===== src/rtl/n_bit_read_fifo.sv =====
// rtl/n_bit_read_fifo.sv - producer-fed FIFO read by a CPU strobe, popping on the strobe's falling edge
module n_bit_read_fifo #(
    parameter int             N     = 8,
    parameter int             DEPTH = 4,
    parameter logic [N-1:0]   V     = '0
) (
    input  logic         clk,
    input  logic         clr,
    input  logic         wrStb,
    input  logic [N-1:0] inData,
    input  logic         rdStb,
    input  logic         ovrClr,
    output logic [N-1:0] dataOut,
    output logic         ready,
    output logic         full,
    output logic         overrun
);

    localparam int AW = $clog2(DEPTH);
    localparam int CW = AW + 1;

    logic [N-1:0]  mem_q [DEPTH];
    logic [AW-1:0] rd_ptr_q, rd_ptr_d;
    logic [AW-1:0] wr_ptr_q, wr_ptr_d;
    logic [CW-1:0] count_q, count_d;
    logic          rdstb_q;
    logic          overrun_q, overrun_d;
    logic          pop_evt, pop_ok, push_ok, drop;

    always_comb begin
        pop_evt   = rdstb_q & ~rdStb;
        pop_ok    = pop_evt && (count_q != '0);
        // A full FIFO still has a slot when the head leaves on this same edge.
        push_ok   = wrStb && ((count_q < CW'(DEPTH)) || pop_ok);
        drop      = wrStb && !push_ok;

        rd_ptr_d  = pop_ok  ? rd_ptr_q + AW'(1) : rd_ptr_q;
        wr_ptr_d  = push_ok ? wr_ptr_q + AW'(1) : wr_ptr_q;
        count_d   = count_q + CW'(push_ok) - CW'(pop_ok);

        overrun_d = overrun_q;
        if (ovrClr) begin
            overrun_d = 1'b0;
        end
        if (drop) begin
            overrun_d = 1'b1;
        end
    end

    always_ff @(posedge clk) begin
        if (!clr) begin
            rd_ptr_q  <= '0;
            wr_ptr_q  <= '0;
            count_q   <= '0;
            rdstb_q   <= 1'b0;
            overrun_q <= 1'b0;
        end else begin
            rd_ptr_q  <= rd_ptr_d;
            wr_ptr_q  <= wr_ptr_d;
            count_q   <= count_d;
            rdstb_q   <= rdStb;
            overrun_q <= overrun_d;
        end
    end

    always_ff @(posedge clk) begin
        if (clr && push_ok) begin
            mem_q[wr_ptr_q] <= inData;
        end
    end

    assign dataOut = (count_q != '0) ? mem_q[rd_ptr_q] : V;
    assign ready   = (count_q != '0);
    assign full    = (count_q == CW'(DEPTH));
    assign overrun = overrun_q;

endmodule


===== config.mk =====
export PLATFORM = ihp-sg13g2
export DESIGN_NAME = n_bit_read_fifo
export DESIGN_NICKNAME = d
export VERILOG_FILES = /design/src/rtl/n_bit_read_fifo.sv
export SDC_FILE = /design/constraint.sdc
export NUM_CORES = 1
export LEC_CHECK = 0
export BUFFER_PORTS_ARGS = -buffer_cell sg13g2_buf_4
export CAP_MARGIN = 30
export CORE_MARGIN = 17
export CORE_UTILIZATION = 45
export CTS_CLUSTER_DIAMETER = 40
export DETAILED_ROUTE_END_ITERATION = 10
export PLACE_DENSITY = 0.69
export SLEW_MARGIN = 20
export SYNTH_ARGS = -nofsm -noshare
export SYNTH_HDL_FRONTEND = slang
export SYNTH_SLANG_ARGS = --single-unit

===== constraint.sdc =====
create_clock -name clk -period 1.4 [get_ports clk]
set_clock_uncertainty 0.2 [all_clocks]
set_input_delay 0.28 -clock clk [delete_from_list [all_inputs] [get_ports clk]]
set_output_delay 0.28 -clock clk [all_outputs]
set_load 0.05 [all_outputs]

==> qor_table.md, run 1 <==
| Stage | Parameter | Reported |
|---|---|---|
| sta | Shortest clock period the worst path allows after layout | 1.44 ns |
| synthesis | Avg Inst Size Synth | 24.4 µm² |
| synthesis | Number of warnings printed during yosys synthesis | 1 |
| power and ir drop | Leakage | 231 nW |
| floorplanning | Vertical die dimension | 125 µm |
| synthesis | Syn Std Cell Area | 3700 µm² |
| placement | Number of placed instances, taps included | 223 |
| floorplanning | Top-Level Pins | 24 |
| route | Routed length on Metal2 | 3490 µm |
| sta | Setup slack of the critical path after layout | -0.0390 ns |
| synthesis | Most used DFF post-synth | sg13g2_dfrbpq_1 |
| route | Drt pass-1 iters | 4 |
| route | Number of design rule violations left after detail routing | 0 |
| synthesis | Cell with the most instances after synthesis | sg13g2_dfrbpq_1 |
| min path | Worst min-delay path class | primary input to register |
| floorplanning | Number of tap cells inserted | 0 |
| power and ir drop | Cell area power density | 661 nW/µm² |
| synthesis | Biggest area contributors in the synthesized netlist | sg13g2_dfrbpq_1 (57%), sg13g2_mux2_1 (16%), sg13g2_mux4_1 (8.2%) |
| global route | Antenna violations before repair | 0 |
| synthesis | #FFs+latches synth | 43 |
| sta | Pins over their fanout limit | 0 |
| status | Result of the run | finished, violations left |
| global route | GRT Overall Usage | 5.88% |
| setup path | FF-to-FF setup slack | 0.12 ns |
| setup path | Most repeated library cell on the critical path | sg13g2_buf_8 |
| synthesis | Top-area cell type share of the netlist area | 56.9% |
| route | Drt initial violations | 88 |
| clock tree | Root Driver | sg13g2_buf_4 |
| route | Detailed Route WL | 6160 µm |
| status | Violated checks | negative setup slack |
| setup path | Endpoint of the worst-slack reg-to-reg timing path | mem_q[1][5] |
| floorplanning | Total Die Area | 15600 µm² |
| final layout | Area added between synthesis and finish | 26.4% |
| setup path | Highest cell delay on the worst timing path | 0.23 ns |
| sta | Crit share post-route | 103% |
| synthesis | Combinational family with the most area after synthesis | multiplexers |
| final layout | Filler Cell Count | 395 |
| sta | Number of hold-slack violations in the final timing report | 0 |
| final layout | Final standard cell area without fillers | 4680 µm² |
| setup path | Worst path slowest cell | sg13g2_mux4_1 |
| synthesis | Count of mapped cells out of synthesis | 152 |
| route | Routed wire per std cell | 25.7 µm |
| synthesis | Share of cell area taken by muxes after synthesis | 24.4% |
| setup path | Critical path class | register to output port |
| floorplanning | Die width | 125 µm |
| placement | Count of buffers inserted at the top-level ports | 23 |
| final layout | Fraction of final layout cells with drive strength greater than 1 | 23.3% |
| synthesis | Basic-gate share of the synthesized area counting and, or, nand and nor cells | 10.2% |
| global route | Overflow left after global routing | 0 |
| clock tree | Number of levels the H-tree was split into | 3 |
| global route | First-pass GRT wire length | 9820 µm |
| floorplanning | Placement row count | 23 |
| route | Detailed-route vias per instance | 5.49 |
| global route | Pin count of the biggest net entering global routing | 9 |
| placement | Instance area after placement | 4390 µm² |
| placement | Final HPWL from detailed placement | 4580 µm |
| route | Routed wl Metal3 | 2500 µm |
| floorplanning | Initial core utilization | 47.2% |
| clock tree | Deepest clock path buffer count | 2 |
| route | Metal4 wirelength from detailed routing | 170 µm |
| synthesis | Count of unique library cells instantiated by Yosys | 32 |
| clock tree | Clock tree from TritonCTS | done |
| sta | Final setup violation count | 8 |
| setup path | Worst path top cell family by delay | multiplexers |
| sta | Maximum clock frequency | 695 MHz |
| setup path | Stages on worst setup path | 4 |
| setup path | Worst Path Max Fanout | 8 |
| final layout | Non-filler cells, final | 240 |
| synthesis | Share of the synthesized netlist area taken by xor and xnor gates | 1.18% |
| final layout | Net total in the final layout | 250 |
| route | Total vias in the final route | 1317 |
| clock tree | TritonCTS Sinks | 43 |
| clock tree | Source-to-sink clock delay at the later pin of the worst-skew pair | 0.23 ns |
| clock tree | Clock transition at path regs | 0.04 ns |
| setup path | Worst reg2reg path depth | 6 |
| route | ANT nets after route | 0 |
| setup path | Worst endpoint required time | 0.92 ns |
| power and ir drop | Maximum resistive drop on vdd | 3.99 mV |
| power and ir drop | Total Power Consumption | 3.09 mW |
| setup path | Last element of the critical path | dataOut[2] |
| global route | Number of global-route vias before repair | 1481 |
| setup path | Type of element capturing the critical path | output port |
| synthesis | Compound-Gate Fraction of Synth Area | 3.38% |
| synthesis | Dominant cell type by area after synthesis | sg13g2_dfrbpq_1 |
| sta | Final hold slack | 0.0185 ns |
| sta | Normalized max-slew margin | 93.4% |
| sta | Tightest Pin Transition | 0.166 ns |
| final layout | Final core utilization | 59.6% |
| setup path | Reg-to-Reg Start | count_q[2] |
| synthesis | Most used standard cells in the synthesized netlist | sg13g2_dfrbpq_1 (43), sg13g2_mux2_1 (33), sg13g2_and2_1 (12), sg13g2_mux4_1 (8), sg13g2_nor2_1 (7) |
| sta | Final Slew Violations | 0 |
| setup path | CP arrival | 0.96 ns |
| setup path | Startpoint type of the worst setup path | register |
| flow run | Number of max-cap violations | 0 |
| floorplanning | CORE AREA | 7850 µm² |
| clock tree | Clock buffer count from CTS | 9 |
| synthesis | Proportion of synthesized chip area in sequential cells | 56.9% |
| final layout | Number of antenna diodes | 0 |
| setup path | Count of buffering cells on the critical path with inverters included | 2 |
| placement | Routability cong. | 0.455 |
| setup path | Ordered list of cells on the worst path | buf_8 -> mux4_1 -> and2_2 -> buf_8 |
| sta | RSZ-0062 raised after global routing | yes |
==> sequential cells by signal, indices dropped and copies added (netlist names), named ones only <==
signal / cells
rd_ptr_q: 2
wr_ptr_q: 2
overrun: 1
count_q: 3
mem_q: 32
rdstb_q: 1
==> final cells by class <==
class / count / area (µm²) / area share [%]
clock inverter: 5 / 27.2 / 0.582
tie: 43 / 312 / 6.67
multi-input combinational: 95 / 1470 / 31.4
sequential: 43 / 2110 / 45.1
inverter: 4 / 36.3 / 0.775
timing repair buffer: 41 / 591 / 12.6
clock buffer: 9 / 131 / 2.79
==> placed cells by master (no fill, tap or decap), types with 2 or more instances in the layout <==
cell and instances:
sg13g2_tiehi 43, sg13g2_dfrbpq_1 41, sg13g2_mux2_1 33, sg13g2_buf_4 25
sg13g2_buf_1 11, sg13g2_buf_8 10, sg13g2_mux4_1 8, sg13g2_and2_2 8
sg13g2_nor2_1 7, sg13g2_inv_1 7, sg13g2_o21ai_1 6, sg13g2_a21oi_1 5
sg13g2_and2_1 4, sg13g2_buf_2 3, sg13g2_or3_1 2, sg13g2_nand2_1 2
sg13g2_nand2b_1 2, sg13g2_xnor2_1 2, sg13g2_nand3_1 2, sg13g2_dfrbpq_2 2
==> logic make-up (layout without fill, tap and decap cells) <==
group | count (synthesis) | in the layout
buffers and inverters | 13 | 59
other | 1 | 43
flip-flops | 43 | 43
XOR/XNOR | 3 | 3
AO/OA/AOI/OAI | 13 | 13
AND/OR/NAND/NOR | 38 | 38
multiplexers | 41 | 41
==> routing by layer <==
layer   part of all wire [%]  vias to the layer above  track usage [%]
Metal5                     0                        -                0
Metal4                   2.8                        0                0
Metal1                     -                      719                -
Metal3                    41                       24             8.73
Metal2                    57                      574             15.7
==> worst min path at each step <==
stage / start / to / slack, ns / depth (start not counted)
CTS: clr / rdstb_q / 0.008 / 2
global placement: overrun / overrun / 0.1 / 2
global route: clr / rdstb_q / 0.0009 / 2
floorplan: wr_ptr_q[1] / wr_ptr_q[1] / 0.09 / 2
finish: clr / rdstb_q / 0.02 / 2
detailed placement: mem_q[3][2] / mem_q[3][2] / 0.11 / 1
==> power breakdown <==
group	internal [mW]	switching, mW
Combinational	0.281	0.173
Sequential	2.01	0.0965
Clock	0.247	0.282
==> metrics by stage <==
| step | worst slack [ns] | TNS (ns) |
|---|---|---|
| floorplan | 0.0410 | 0 |
| global placement | 0.0420 | 0 |
| detailed placement | 0.0256 | 0 |
| CTS | -0.0570 | -0.397 |
| global route | -0.108 | -0.781 |
| finish | -0.0390 | -0.243 |
==> repair_timing <==
| item | CTS | global route |
|---|---|---|
| pin swaps | 0 | 0 |
| resized for setup | 12 | 3 |
| hold endpoints to repair | 1 | 0 |
| hold buffers | 1 | 0 |
| setup endpoints to repair | 9 | 10 |
| setup buffers | 0 | 2 |
No activity file was read; power rests on OpenSTA's default activity.
==> run 2, diff against run 1 <==
--- a/config.mk
+++ b/config.mk
@@ -12,6 +12,7 @@
 export CTS_CLUSTER_DIAMETER = 40
 export DETAILED_ROUTE_END_ITERATION = 10
 export PLACE_DENSITY = 0.69
+export RECOVER_POWER = 25
 export SLEW_MARGIN = 20
 export SYNTH_ARGS = -nofsm -noshare
 export SYNTH_HDL_FRONTEND = slang
==> run 2 against run 1 <==
The run still ends with negative setup slack unresolved. Cell area shrank 0.58%. Worst hold slack improved by 0.0024 ns. Utilization is 0.35 points lower. First-iteration DRC count down 23%. Critical path depth unchanged. Worst setup slack improved by 0.0037 ns. Maximum frequency rose by 0.26%. Power is 0.15% lower. Cell count unchanged. Register-to-register slack got worse by 0.08 ns.
==> qor_table.md, run 2 (same netlist as run 1, synthesis figures left out) <==
| Stage | Parameter | Reported | vs previous |
|---|---|---|---|
| status | Result of the run | finished, violations left | unchanged |
| status | Violated checks | negative setup slack | unchanged |
| clock tree | Clock transition at path regs | 0.04 ns | about the same |
| setup path | Startpoint type of the worst setup path | register | unchanged |
| floorplanning | Number of tap cells inserted | 0 | unchanged |
| route | ANT nets after route | 0 | unchanged |
| sta | Final Slew Violations | 0 | unchanged |
| clock tree | Source-to-sink clock delay at the later pin of the worst-skew pair | 0.23 ns | about the same |
| floorplanning | Total Die Area | 15600 µm² | unchanged |
| sta | Setup slack of the critical path after layout | -0.0353 ns | was -0.0390 ns |
| global route | GRT Overall Usage | 5.88% | unchanged |
| setup path | Endpoint of the worst-slack reg-to-reg timing path | mem_q[3][4] | was mem_q[1][5] |
| final layout | Largest registers ranked by flip-flop count | mem_q (32), count_q (3) | unchanged |
| route | Drt pass-1 iters | 4 | unchanged |
| clock tree | Root Driver | sg13g2_buf_4 | unchanged |
| setup path | Worst reg2reg path depth | 6 | unchanged |
| sta | Maximum clock frequency | 697 MHz | was 695 MHz |
| sta | Crit share post-route | 103% | about the same |
| power and ir drop | Total Power Consumption | 3.09 mW | about the same |
| setup path | Highest cell delay on the worst timing path | 0.23 ns | about the same |
| final layout | Commonest non-fill, non-tap cells in the layout | sg13g2_tiehi (43), sg13g2_dfrbpq_1 (42), sg13g2_mux2_1 (33) | was sg13g2_tiehi (43), sg13g2_dfrbpq_1 (41), sg13g2_mux2_1 (33) |
| floorplanning | Placement row count | 23 | unchanged |
| route | Total vias in the final route | 1333 | was 1317 |
| min path | Worst min-delay path class | primary input to register | unchanged |
| placement | Final HPWL from detailed placement | 4580 µm | unchanged |
| sta | Normalized max-slew margin | 91.2% | was 93.4% |
| final layout | Number of antenna diodes | 0 | unchanged |
| power and ir drop | Leakage | 231 nW | about the same |
| setup path | Count of buffering cells on the critical path with inverters included | 2 | unchanged |
| setup path | Worst path slowest cell | sg13g2_mux4_1 | unchanged |
| clock tree | Deepest clock path buffer count | 2 | unchanged |
| final layout | Number of flip-flops under the largest register name | 32 | unchanged |
| power and ir drop | Maximum resistive drop on vdd | 3.99 mV | about the same |
| clock tree | Number of levels the H-tree was split into | 3 | unchanged |
| floorplanning | Initial core utilization | 47.2% | unchanged |
| route | Detailed Route WL | 6150 µm | was 6160 µm |
| floorplanning | Die width | 125 µm | unchanged |
| flow run | Number of max-cap violations | 0 | unchanged |
| global route | Antenna violations before repair | 0 | unchanged |
| sta | Pins over their fanout limit | 0 | unchanged |
| global route | Pin count of the biggest net entering global routing | 9 | unchanged |
| final layout | Non-filler cells, final | 240 | unchanged |
| sta | Final setup violation count | 8 | unchanged |
| floorplanning | Top-Level Pins | 24 | unchanged |
| final layout | Area added between synthesis and finish | 25.6% | was 26.4% |
| floorplanning | CORE AREA | 7850 µm² | unchanged |
| final layout | Register ranked first by flip-flop count | mem_q | unchanged |
| min path | Origin of the worst min-delay path | clr | unchanged |
| final layout | Fraction of final layout cells with drive strength greater than 1 | 20.8% | was 23.3% |
| min path | Cell depth of the worst hold path | 2 | unchanged |
| clock tree | Clock buffer count from CTS | 9 | unchanged |
| setup path | FF-to-FF setup slack | 0.04 ns | was 0.12 ns |
| route | Drt initial violations | 68 | was 88 |
| setup path | Most repeated library cell on the critical path | sg13g2_buf_8 | unchanged |
| setup path | CP arrival | 0.96 ns | about the same |
| floorplanning | Vertical die dimension | 125 µm | unchanged |
| sta | Shortest clock period the worst path allows after layout | 1.44 ns | about the same |
| setup path | Ordered list of cells on the worst path | buf_8 -> mux4_1 -> and2_2 -> buf_8 | unchanged |
| min path | Hold endpoint | rdstb_q | unchanged |
| sta | Tightest Pin Transition | 0.220 ns | was 0.166 ns |
| placement | Pre-CTS setup slack | 0.0256 ns | unchanged |
| route | Routed wire per std cell | 25.6 µm | was 25.7 µm |
| setup path | Worst path top cell family by delay | multiplexers | unchanged |
| final layout | Most frequent standard cell in the layout excluding fill and tap cells | sg13g2_tiehi | unchanged |
| sta | Number of hold-slack violations in the final timing report | 0 | unchanged |
| placement | Number of placed instances, taps included | 223 | unchanged |
| sta | RSZ-0062 raised after global routing | yes | unchanged |
| placement | Routability cong. | 0.455 | unchanged |
| final layout | Net total in the final layout | 250 | unchanged |
| clock tree | TritonCTS Sinks | 43 | unchanged |
| setup path | Worst endpoint required time | 0.92 ns | about the same |
| power and ir drop | Cell area power density | 663 nW/µm² | was 661 nW/µm² |
| setup path | Type of element capturing the critical path | output port | unchanged |
| placement | Count of buffers inserted at the top-level ports | 23 | unchanged |
| setup path | Worst Path Max Fanout | 8 | unchanged |
| setup path | Reg-to-Reg Start | count_q[2] | unchanged |
| route | Number of design rule violations left after detail routing | 0 | unchanged |
| global route | First-pass GRT wire length | 9820 µm | unchanged |
| route | Detailed-route vias per instance | 5.55 | was 5.49 |
| clock tree | Clock tree from TritonCTS | done | unchanged |
| setup path | Critical path class | register to output port | unchanged |
| global route | Number of global-route vias before repair | 1481 | unchanged |
| global route | Overflow left after global routing | 0 | unchanged |
==> run 2: area by class of cell <==
type | count | area, µm²
timing repair buffer | 41 | 575
fill | 400 | 3190
sequential | 43 | 2110
clock buffer | 9 | 131
tie | 43 | 312
multi-input combinational | 95 | 1460
inverter | 4 | 36.3
clock inverter | 5 | 27.2
==> run 2: repair_timing <==
| item | CTS | global route |
|---|---|---|
| resized for setup | 12 | 3 |
| endpoints found under the setup margin | 9 | 10 |
| hold buffers | 1 | 0 |
| endpoints found under the hold margin | 1 | 0 |
| setup buffers | 0 | 2 |
==> run 2: stage by stage <==
step                      util (%)  hold WS [ns]  setup TNS, ns  cell area, µm²
after floorplan                  -        0.0877              0            4020
after global placement        56.0        0.0951              0            4390
after detailed placement      56.0         0.111              0            4390
after CTS                     59.3       0.00769         -0.397            4650
after global routing          59.3      0.000897          -1.37            4650
final                         59.3        0.0209         -0.216            4650
==> run 2: metal layers <==
metal	global-route usage (%)	vias to the layer above	wire (µm)	part of all wire (%)
Metal1	-	720	-	-
Metal2	15.7	587	3500	57
Metal3	8.73	26	2490	41
Metal4	0	0	151	2.5
Metal5	0	-	0	0
==> run 2: worst max-delay path by stage <==
stage | end | depth (start not counted) | slack [ns] | from
floorplan | dataOut[0] | 3 | 0.04 | register
global placement | mem_q[2][0] | 6 | 0.04 | rdStb
detailed placement | mem_q[3][7] | 6 | 0.03 | rdStb
CTS | dataOut[5] | 4 | -0.06 | register
global route | dataOut[2] | 4 | -0.11 | register
finish | dataOut[2] | 4 | -0.04 | register
==> run 2: worst reg2reg max path: stages (launching register included) <==
cell and delay, ns:
sg13g2_dfrbpq_1 0.19, sg13g2_buf_2 0.11, sg13g2_buf_1 0.08, sg13g2_a21oi_1 0.16, sg13g2_and4_1 0.23, sg13g2_buf_8 0.11
sg13g2_mux2_1 0.17
==> run 2: power breakdown <==
group	internal [mW]	total [mW]	switching [mW]
clock	0.247	0.525	0.278
sequential	2.01	2.11	0.0972
combinational	0.278	0.452	0.173
==> run 3, diff against run 2 <==
==> constraint.sdc (replaced) <==
create_clock -name clk -period 1.67 [get_ports clk]
set_clock_uncertainty 0.2 [all_clocks]
set_input_delay 0.334 -clock clk [delete_from_list [all_inputs] [get_ports clk]]
set_output_delay 0.334 -clock clk [all_outputs]
set_load 0.05 [all_outputs]
==> run 3 against run 2 <==
The flow now finishes without violations. Wire length is 1.7% lower. Register-to-register slack better by 0.26 ns. First-iteration DRC count fell by 25%. Via count down 4.5%.
==> qor_table.md, run 3 (same netlist as run 1, synthesis figures left out) <==
| Stage | Parameter | Reported | vs previous |
|---|---|---|---|
| min path | Worst min-delay path class | primary input to register | unchanged |
| global route | GRT Overall Usage | 5.73% | was 5.88% |
| min path | Cell depth of the worst hold path | 2 | unchanged |
| setup path | Worst Path Max Fanout | 8 | unchanged |
| final layout | Final core utilization | 57.1% | was 59.3% |
| sta | Normalized max-slew margin | 89.1% | was 91.2% |
| setup path | Startpoint type of the worst setup path | register | unchanged |
| clock tree | Clock tree from TritonCTS | done | unchanged |
| setup path | Last element of the critical path | dataOut[7] | was dataOut[2] |
| status | Result of the run | finished, final reports clean | was finished, violations left |
| flow run | Number of max-cap violations | 0 | unchanged |
| sta | Crit share post-route | 92.6% |  |
| sta | Sum Neg Setup Slack | 0 ns | was -0.216 ns |
| clock tree | Root Driver | sg13g2_buf_4 | unchanged |
| clock tree | Number of levels the H-tree was split into | 3 | unchanged |
| final layout | Footprint of the flip-flops and latches | 2110 µm² | unchanged |
| route | Drt initial violations | 51 | was 68 |
| power and ir drop | Maximum resistive drop on vdd | 2.14 mV | was 3.99 mV |
| final layout | Net total in the final layout | 244 | was 250 |
| sta | Final setup violation count | 0 | was 8 |
| sta | Pins over their fanout limit | 0 | unchanged |
| setup path | Endpoint of the worst-slack reg-to-reg timing path | mem_q[3][0] | was mem_q[3][4] |
| sta | Final hold slack | 0.0651 ns | was 0.0209 ns |
| sta | Tightest Pin Transition | 0.273 ns | was 0.220 ns |
| clock tree | TritonCTS Sinks | 43 | unchanged |
| setup path | Worst reg2reg path depth | 5 | was 6 |
| setup path | Reg-to-Reg Start | rdstb_q | was count_q[2] |
| sta | Number of hold-slack violations in the final timing report | 0 | unchanged |
| clock tree | Clock buffer count from CTS | 9 | unchanged |
| final layout | Number of antenna diodes | 0 | unchanged |
| setup path | Worst endpoint required time | 1.14 ns | was 0.92 ns |
| route | Routed wire per std cell | 25.8 µm | was 25.6 µm |
| placement | Routability cong. | 0.462 | was 0.455 |
| clock tree | Deepest clock path buffer count | 2 | unchanged |
| power and ir drop | Total Power Consumption | 2.55 mW | was 3.09 mW |
| setup path | Critical path class | register to output port | unchanged |
| sta | Shortest clock period the worst path allows after layout | 1.55 ns |  |
| final layout | Commonest non-fill, non-tap cells in the layout | sg13g2_tiehi (43), sg13g2_dfrbpq_1 (42), sg13g2_mux2_1 (33) | unchanged |
| floorplanning | Vertical die dimension | 125 µm | unchanged |
| floorplanning | Placement row count | 23 | unchanged |
| final layout | Area added between synthesis and finish | 20.9% | was 25.6% |
| global route | Number of global-route vias before repair | 1415 | was 1481 |
| floorplanning | Top-Level Pins | 24 | unchanged |
| setup path | FF-to-FF setup slack | 0.30 ns | was 0.04 ns |
| final layout | Most frequent standard cell in the layout excluding fill and tap cells | sg13g2_tiehi | unchanged |
| setup path | CP arrival | 1.01 ns | was 0.96 ns |
| power and ir drop | Leakage | 236 nW | was 231 nW |
| route | Total vias in the final route | 1273 | was 1333 |
| global route | First-pass GRT wire length | 9430 µm | was 9820 µm |
| final layout | Largest registers ranked by flip-flop count | mem_q (32), count_q (3) | unchanged |
| sta | Maximum clock frequency | 646 MHz |  |
| floorplanning | Total Die Area | 15600 µm² | unchanged |
| clock tree | Clock transition at path regs | 0.04 ns | about the same |
| final layout | Register ranked first by flip-flop count | mem_q | unchanged |
| floorplanning | Number of tap cells inserted | 0 | unchanged |
| global route | Antenna violations before repair | 0 | unchanged |
| setup path | Type of element capturing the critical path | output port | unchanged |
| floorplanning | Die width | 125 µm | unchanged |
| global route | Overflow left after global routing | 0 | unchanged |
| final layout | Fraction of final layout cells with drive strength greater than 1 | 17.1% | was 20.8% |
| route | Detailed Route WL | 6040 µm | was 6150 µm |
| power and ir drop | Cell area power density | 570 nW/µm² | was 663 nW/µm² |
| route | Drt pass-1 iters | 4 | unchanged |
| placement | Final HPWL from detailed placement | 4550 µm | was 4580 µm |
| clock tree | Source-to-sink clock delay at the later pin of the worst-skew pair | 0.22 ns | was 0.23 ns |
| route | Detailed-route vias per instance | 5.44 | was 5.55 |
| final layout | Number of flip-flops under the largest register name | 32 | unchanged |
| final layout | Filler Cell Count | 409 | was 400 |
| route | ANT nets after route | 0 | unchanged |
| placement | Count of buffers inserted at the top-level ports | 23 | unchanged |
| floorplanning | CORE AREA | 7850 µm² | unchanged |
| sta | RSZ-0062 raised after global routing | no | was yes |
| floorplanning | Initial core utilization | 47.2% | unchanged |
| final layout | Multi-input gate area in the final layout | 1440 µm² | was 1460 µm² |
| clock tree | Total of hold buffers inserted after clock tree synthesis | 0 | was 1 |
| sta | Final Slew Violations | 0 | unchanged |
| route | Number of design rule violations left after detail routing | 0 | unchanged |
| global route | Pin count of the biggest net entering global routing | 9 | unchanged |
## run 3: metal layers
metal | wire, µm | part of all wire (%) | vias up | global-route usage [%]
Metal1 | - | - | 704 | -
Metal2 | 3430 | 57 | 557 | 15.6
Metal3 | 2570 | 42 | 12 | 8.25
Metal4 | 40 | 0.66 | 0 | 0
Metal5 | 0 | 0 | - | 0
## run 3: how the worst min path moves through the flow
| stage | startpoint | slack (ns) | to |
|---|---|---|---|
| after detailed placement | mem_q[1][7] | 0.11 | mem_q[1][7] |
| after CTS | rdStb | 0.06 | rdstb_q |
| after floorplan | wr_ptr_q[1] | 0.09 | wr_ptr_q[1] |
| final | rdStb | 0.07 | rdstb_q |
| after global routing | rdStb | 0.05 | rdstb_q |
| after global placement | overrun | 0.1 | overrun |
## run 3: repair_timing
action / CTS / global route
gates resized for setup: 0 / 2
setup endpoints to repair: 5 / 8
setup buffers: 1 / 0
endpoints found under the hold margin: 0 / 0
pin swaps: 1 / 0
## run 3: metrics by stage
| stage | instances | worst slack (ns) | cell area (µm²) |
|---|---|---|---|
| 2_1_floorplan | 194 | 0.187 | 4010 |
| 3_3_place_gp | 219 | 0.192 | 4330 |
| 3_5_place_dp | 219 | 0.168 | 4330 |
| 4_1_cts | 234 | 0.00226 | 4500 |
| 5_1_grt | 234 | 0.0203 | 4480 |
| 6_report | 234 | 0.123 | 4480 |
## run 3: area by class of cell
| type | count | area share, % |
|---|---|---|
| timing repair buffer | 35 | 9.48 |
| tie | 43 | 6.97 |
| sequential | 43 | 47.1 |
| clock buffer | 9 | 2.92 |
| multi-input combinational | 95 | 32.1 |
| clock inverter | 5 | 0.608 |
| inverter | 4 | 0.810 |
## run 3: worst max-delay path, stage by stage, from the launching register on
cell,delay (ns)
sg13g2_dfrbpq_1,0.18
sg13g2_buf_4,0.16
sg13g2_mux4_1,0.26
sg13g2_and2_1,0.09
sg13g2_buf_4,0.10
## run 3: power breakdown
group          internal, mW  total [mW]  switching (mW)
registers              1.69        1.76          0.0777
logic                 0.205       0.347           0.142
clock network         0.207       0.440           0.233
total                  2.10        2.55           0.453
